**src/rtl/mp_reg_file_pkg.sv**
```systemverilog
// Shared constants for the multi-port register file: FSM state codes and default sizing.
package mp_reg_file_pkg;

    localparam int unsigned AddrLenDef    = 5;
    localparam int unsigned DataLenDef    = 32;
    localparam int unsigned NumRdPortsDef = 2;

    localparam logic [0:0] StInit = 1'b0;
    localparam logic [0:0] StIdle = 1'b1;

endpackage

```
**src/rtl/mp_reg_file_rd_port.sv**
```systemverilog
// One read port: registered read data with write-first bypass and zero return during init.
module mp_reg_file_rd_port
    import mp_reg_file_pkg::*;
#(
    parameter int unsigned AddrLen = AddrLenDef,
    parameter int unsigned DataLen = DataLenDef
) (
    input  logic               clk_i,
    input  logic               rst_i,
    input  logic               rd_i,
    input  logic [AddrLen-1:0] rd_addr_i,
    input  logic [DataLen-1:0] mem_data_i,
    input  logic               init_i,
    input  logic               wr_en_i,
    input  logic [AddrLen-1:0] wr_addr_i,
    input  logic [DataLen-1:0] wr_data_i,
    output logic [DataLen-1:0] data_o,
    output logic               valid_o
);

    logic [DataLen-1:0] data_q, data_d;
    logic               valid_q;

    always_comb begin
        data_d = data_q;
        if (rd_i) begin
            if (init_i) begin
                data_d = '0;
            end else if (wr_en_i && (wr_addr_i == rd_addr_i)) begin
                data_d = wr_data_i;
            end else begin
                data_d = mem_data_i;
            end
        end
    end

    always_ff @(posedge clk_i or posedge rst_i) begin
        if (rst_i) begin
            data_q  <= '0;
            valid_q <= 1'b0;
        end else begin
            data_q  <= data_d;
            valid_q <= rd_i;
        end
    end

    assign data_o  = data_q;
    assign valid_o = valid_q;

endmodule

```
**src/rtl/mp_reg_file.sv**
```systemverilog
// Multi-read-port register file with sequential zeroing after reset or on a clear request.
module mp_reg_file
    import mp_reg_file_pkg::*;
#(
    parameter int unsigned addrLen    = AddrLenDef,
    parameter int unsigned dataLen    = DataLenDef,
    parameter int unsigned numRdPorts = NumRdPortsDef
) (
    input  logic                            clk,
    input  logic                            reset,
    input  logic                            wrt,
    input  logic [addrLen-1:0]              wrtAddr,
    input  logic [dataLen-1:0]              dataIn,
    input  logic                            clr,
    input  logic [numRdPorts-1:0]           rd,
    input  logic [numRdPorts*addrLen-1:0]   rdAddr,
    output logic [numRdPorts*dataLen-1:0]   dataOut,
    output logic [numRdPorts-1:0]           rdValid,
    output logic                            ready
);

    localparam int unsigned Depth = 2 ** addrLen;

    logic [0:0]         state_q, state_d;
    logic [addrLen-1:0] init_cnt_q, init_cnt_d;
    logic [dataLen-1:0] mem_q [Depth];

    logic               in_init;
    logic               wr_accept;
    logic               mem_we;
    logic [addrLen-1:0] mem_waddr;
    logic [dataLen-1:0] mem_wdata;

    assign in_init   = (state_q == StInit);
    assign wr_accept = !in_init && wrt && !clr;
    assign ready     = (state_q == StIdle);

    always_comb begin
        state_d    = state_q;
        init_cnt_d = init_cnt_q;
        if (clr) begin
            state_d    = StInit;
            init_cnt_d = '0;
        end else if (in_init) begin
            init_cnt_d = init_cnt_q + addrLen'(1);
            if (&init_cnt_q) begin
                state_d = StIdle;
            end
        end
    end

    always_ff @(posedge clk or posedge reset) begin
        if (reset) begin
            state_q    <= StInit;
            init_cnt_q <= '0;
        end else begin
            state_q    <= state_d;
            init_cnt_q <= init_cnt_d;
        end
    end

    // Single write port shared by the init sweep and normal writes; clr suppresses both.
    always_comb begin
        mem_we    = (in_init && !clr) || wr_accept;
        mem_waddr = in_init ? init_cnt_q : wrtAddr;
        mem_wdata = in_init ? '0 : dataIn;
    end

    always_ff @(posedge clk) begin
        if (mem_we) begin
            mem_q[mem_waddr] <= mem_wdata;
        end
    end

    for (genvar p = 0; p < numRdPorts; p++) begin : g_rd
        mp_reg_file_rd_port #(
            .AddrLen (addrLen),
            .DataLen (dataLen)
        ) u_rd_port (
            .clk_i      (clk),
            .rst_i      (reset),
            .rd_i       (rd[p]),
            .rd_addr_i  (rdAddr[p*addrLen +: addrLen]),
            .mem_data_i (mem_q[rdAddr[p*addrLen +: addrLen]]),
            .init_i     (in_init),
            .wr_en_i    (wr_accept),
            .wr_addr_i  (wrtAddr),
            .wr_data_i  (dataIn),
            .data_o     (dataOut[p*dataLen +: dataLen]),
            .valid_o    (rdValid[p])
        );
    end

endmodule

```
**config.mk**
```make
export PLATFORM = asap7
export DESIGN_NAME = mp_reg_file
export DESIGN_NICKNAME = d
export VERILOG_FILES = /design/src/rtl/mp_reg_file_pkg.sv /design/src/rtl/mp_reg_file_rd_port.sv /design/src/rtl/mp_reg_file.sv
export SDC_FILE = /design/constraint.sdc
export NUM_CORES = 1
export LEC_CHECK = 0
export ABC_AREA = 1
export BUFFER_PORTS_ARGS = -buffer_cell BUFx2_ASAP7_75t_R
export CORE_MARGIN = 1.2
export CORE_UTILIZATION = 45
export CORNER = BC
export DETAILED_ROUTE_END_ITERATION = 7
export PLACE_DENSITY = 0.68
export SLEW_MARGIN = 25
export SYNTH_ARGS = -nofsm -noshare
export SYNTH_HDL_FRONTEND = slang
export SYNTH_SLANG_ARGS = --single-unit
```
**constraint.sdc**
```tcl
# times in ps, capacitances in fF
create_clock -name clk -period 615 [get_ports clk]
set_input_delay 123 -clock clk [delete_from_list [all_inputs] [get_ports clk]]
set_output_delay 123 -clock clk [all_outputs]
set_load 2 [all_outputs]
```
# Word-level counts from Yosys, hierarchy flattened

Memory sizes are Yosys's and may differ from the RTL's.
Cells that the tools add are included.

Bitwise logic cells: 1
Add/subtract/negate cells: 1
Muxes and demuxes: 13
Reductions and logical operators: 8
Equality and inequality tests: 3

Operators by type and width:

| operator              | count |
|---|---|
| $mux W32              | 5 |
| $mux W5               | 3 |
| $eq A5 B5 Y1          | 2 |
| $add A5 B1 Y5 const B | 1 |
| $logic_and A1 B1 Y1   | 5 |
| $mux W1               | 5 |
| $reduce_and A5 Y1     | 1 |
| $ne A2 B2 Y1 const B  | 1 |
| $logic_not A1 Y1      | 1 |
| $logic_or A1 B1 Y1    | 1 |
| $not A1 Y1            | 1 |

Input port bits: 53
RAM bits: 1,024
Memories: 1
Register bits: 72

Memories:

| name  | words | width | rd ports | clocked after Yosys merged registers in | write ports | line              | text |
|---|---|---|---|---|---|---|---|
| mem_q | 32    | 32    | 2        | 0                                       | 1           | mp_reg_file.sv:26 | `logic [dataLen-1:0] mem_q [Depth];` |

# Depth between registers and ports, before layout

Depth after elaboration: 5
Depth in mapped cells: 12

# Modules after synthesis

From an unflattened synthesis, not the netlist that was laid out.

Cells, all modules: 9,913
Area, all modules: 1,174.798 um2

By module, submodules not included:

| module              | area each (um2) | cells an instance | times used | sequential area each (um2) |
|---|---|---|---|---|
| mp_reg_file         | 1,110.092       | 9,465             | 1          | 300.873 |
| mp_reg_file_rd_port | 32.353          | 224               | 2          | 12.510 |

# Worst setup path after synthesis

Ideal clock, no wire load.

Path kind: input to register
Start point: in wrtAddr[3]
End point: mem mem_q[24][11] in the netlist's numbering
Setup slack: 300.4 ps
Required time: 599.8 ps
Path buffers: 3
Arrival time: 299.4 ps
Stages: 10
Cell sequence: BUFx2 NOR2x1 AO21x1 INVx1 AND3x1 BUFx2 NAND2x1 BUFx3 NOR2x1 AO21x1

Longest elaborated chain between the ends: 1

RTL lines:

| element         | line              | text |
|---|---|---|
| start, declared | mp_reg_file.sv:12 | `input logic [addrLen-1:0] wrtAddr,` |
| $mux W5         | mp_reg_file.sv:65 | `mem_waddr = in_init ? init_cnt_q : wrtAddr;` |
| end, declared   | mp_reg_file.sv:26 |  |

Every way passes these cells.

# Worst setup path after layout

Start point: reg state_q (netlist: ready)
End point: mem mem_q[12][5] in the netlist's numbering

Longest elaborated chain between the ends: 5
Elaborated cells between the ends (all ways): 9
Classes of those cells: mux: 4; bitwise: 1; reduce/logical: 4

RTL lines:

| element                                           | line                                 | text |
|---|---|---|
| start, declared                                   | mp_reg_file.sv:24                    | `logic [0:0] state_q, state_d;` |
| start signal, assigned                            | mp_reg_file.sv:54                    | `state_q <= StInit;` |
| start signal, assigned                            | mp_reg_file.sv:57                    | `state_q <= state_d;` |
| $logic_and A1 B1 Y1 or $not A1 Y1 (tied branches) | mp_reg_file.sv:35, mp_reg_file.sv:34 |  |
| $logic_and A1 B1 Y1, on equally long branches     | mp_reg_file.sv:35, mp_reg_file.sv:64 |  |
| $logic_or A1 B1 Y1                                | mp_reg_file.sv:64                    | `mem_we = (in_init && !clr) \|\| wr_accept;` |
| $mux W1                                           | mp_reg_file.sv:70                    | `if (mem_we) begin` |
| $mux W1 (not written as such)                     | mp_reg_file.sv:71                    | `mem_q[mem_waddr] <= mem_wdata;` |

Several ways; a longest one is shown, not always the timed one.

==> results.cfg <==
[synth]
ys_seq_elements = 1096
yosys.cell_count.top_type = AOI21x1
syn_area_um2 = 1030
synth_warnings = 1
synthCells = 8740
synth_top_cell_area_share_pct = 29.0
ys.flop_type = DFFHQNx1
synth_top_cell_by_area = DFFHQNx1
synth_common_cells = AOI21x1, NAND2x1, AO21x1
synth-async-reset-ratio_pct = 6.57
synth_area_per_cell_um2 = 0.118
seq_area_frac_synth_pct = 31.7
synth_area_leaders = DFFHQNx1, AOI21x1, NAND2x1
synth_cell_type_count = 29

[detailed_routing]
vias_per_cell = 8.90
routed.top_layer = M7
wl_m2_um = 10100
vias = 79200
wl_m4_um = 3830
wl_per_cell_um = 3.37
dr.pass1.iters = 5
dr.first_iter.drc_count = 1451
routed-wl-m3_um = 15000
postRouteAntennaNets = 0
drc_errors = 0
postRouteWirelength_um = 30000

[sta]
slew_headroom_pct = 17.1
drv_slew = 0
fin_ws_ps = 142
skew_ps = 12.3
worstMarginPinSlew_ps = 265
fin_setup_tns_ps = 0
report.final.setup_viol = 0
min_period_ps = 473
grt_setup_unrepaired = no
layout_worst_path_cycle_share_pct = 76.9
fmax_mhz = 2110
timing.final.hold_violations = 0

[placed_design]
place_ws_ps = 161
place.gp.congestion = 0.599
io_buffers = 119
dp_hpwl_um = 18500

[cts]
cts_tree = done
insertion_delay_ps = 80
cts.sinks = 1096
cts_setup_buffers = 0
root_buffer = BUFx16f
cts_resized = 0
postCtsHoldBufs = 0
clockBufferDepth = 3
h-tree-depth = 2
numCtsBuffers = 57
clkTransAtPathRegs_ps = 15

[pwr]
cellLeakagePower_nw = 646
ir_drop_mv = 4.07
pwr_density_cell_nw_per_um2 = 6000

[die]
core_um2 = 2270
start_util_pct = 45.4
io_pins = 120
core.rowCount = 176
die_area_um2 = 2520
fp.dieW_um = 50.2
die_h_um = 50.2

[grt]
grt_pass1_vias = 68400
grt_first_pass_wirelength_um = 42900
grt_overflow = 0
grt_max_degree = 94
grtUsageTotal_pct = 13.7

[worst_setup_path]
end_kind = flop
crit_required_ps = 682
startpoint_type = flop
slowest_delay_ps = 100
reg2reg_from = ready
worstSetupPathType = reg2reg
cp_slowest_cell = NAND2x2
arrival_ps = 540
crit_start = ready
cp_max_fo = 43
crit_chain = INVx2 -> NOR2x1 -> AO21x2 -> INVx2 -> AND3x4 -> NAND2x2 -> BUFx6f -> NOR2x1 -> AO21x1

[finish]
diodes = 0
final_core_utilization_pct = 46.3
layout-drive-gt1-share_pct = 9.82
syn_to_final_growth_pct = 2.12
fin_nets = 8460
fill_cells = 11100

[outcome]
status = finished, final reports clean

[hold_path]
min_from = mem_q[14][17]
min_path_type = reg2reg

[flow_run]
maxCapViolations = 0
[cells by family after synthesis]
kind of cell | share of synthesized area, %
other | 0.00425
AND/OR/NAND/NOR | 19.3
XOR/XNOR | 0.125
buffers and inverters | 9.20
flip-flops | 31.7
AO/OA/AOI/OAI | 39.7
[worst paths after layout]
check | endpoint | slack, ps | cells past startpoint
setup / recovery | mem_q[12][5] | 142 | 9
min in group asynchronous | g_rd[0].u_rd_port.data_o[19] | 65 | 2
setup reg to reg | mem_q[12][5] | 142 | 9
hold / removal | mem_q[14][17] | 40 | 1
hold reg to reg | mem_q[14][17] | 40 | 1
max in group asynchronous | g_rd[1].u_rd_port.data_o[7] | 450 | 3
[cell usage in the layout, fill, tap and decap left out, drive strengths merged]
| cell type | count |
|---|---|
| DFFHQN | 1024 |
| AO21 | 1275 |
| AND2 | 27 |
| TIEHI | 72 |
| AO22 | 1 |
| NOR2 | 839 |
| AOI22 | 1 |
| AOI211 | 1 |
| OAI22 | 1 |
| DFFASRHQN | 72 |
| NAND2 | 1358 |
| INV | 715 |
| AND4 | 1 |
| OAI21 | 908 |
| OA21 | 259 |
| BUF | 453 |
| AOI21 | 1407 |
| OA211 | 1 |
| XNOR2 | 8 |
| AND3 | 32 |
[per-stage QoR]
step | total power, mW | cells | cell area [um2] | hold WS (ps)
2_1_floorplan | 3.66 | 8811 | 1030 | 38.6
3_3_place_gp | 3.83 | 8785 | 1020 | 39.5
3_5_place_dp | 3.84 | 8787 | 1020 | 39.9
4_1_cts | 6.27 | 8894 | 1050 | 28.2
5_1_grt | 6.39 | 8896 | 1050 | 33.4
6_report | 6.30 | 8896 | 1050 | 40.3
[sequential cells by signal, indices dropped and copies added (netlist names)]
signal                  count
mem_q                    1024
g_rd.u_rd_port.data_o      64
init_cnt_q                  5
g_rd.u_rd_port.valid_o      2
ready                       1
[worst max-delay path, delay by kind of cell (launching register included)]
family	cells	cell delay, ps
AND/OR/NAND/NOR	4	161
AO/OA/AOI/OAI	2	40
buffers and inverters	3	72
flip-flops	1	86
[cell type report]
cell class / instances / area [um2] / area share (%)
Tap cell: 441 / 12.9 / 1.22
Sequential cell: 1096 / 326 / 31.0
Clock buffer: 86 / 30.2 / 2.87
Clock inverter: 21 / 1.91 / 0.182
Timing Repair Buffer: 367 / 36.3 / 3.45
Multi-Input combinational cell: 6119 / 610 / 58.0
Inverter: 694 / 30.7 / 2.92
Tie cell: 72 / 3.15 / 0.300
[report_power, final]
group          total (mW)  leakage (nW)  internal [mW]  switching [mW]
registers            2.74           161           2.68          0.0616
clock network        2.53          32.3           1.49            1.05
logic                1.02           452          0.353           0.670
total                6.30           646           4.52            1.78
[per-layer routing]
layer  global-route usage (%)  vias to the layer above
M7                     0.0196                        -
M6                    0.00965                        4
M5                       3.01                        4
M4                       2.29                      546
M3                       29.3                     6244
M2                       31.8                    44500
M1                          -                    27900
No activity file was read; power rests on OpenSTA's default activity.
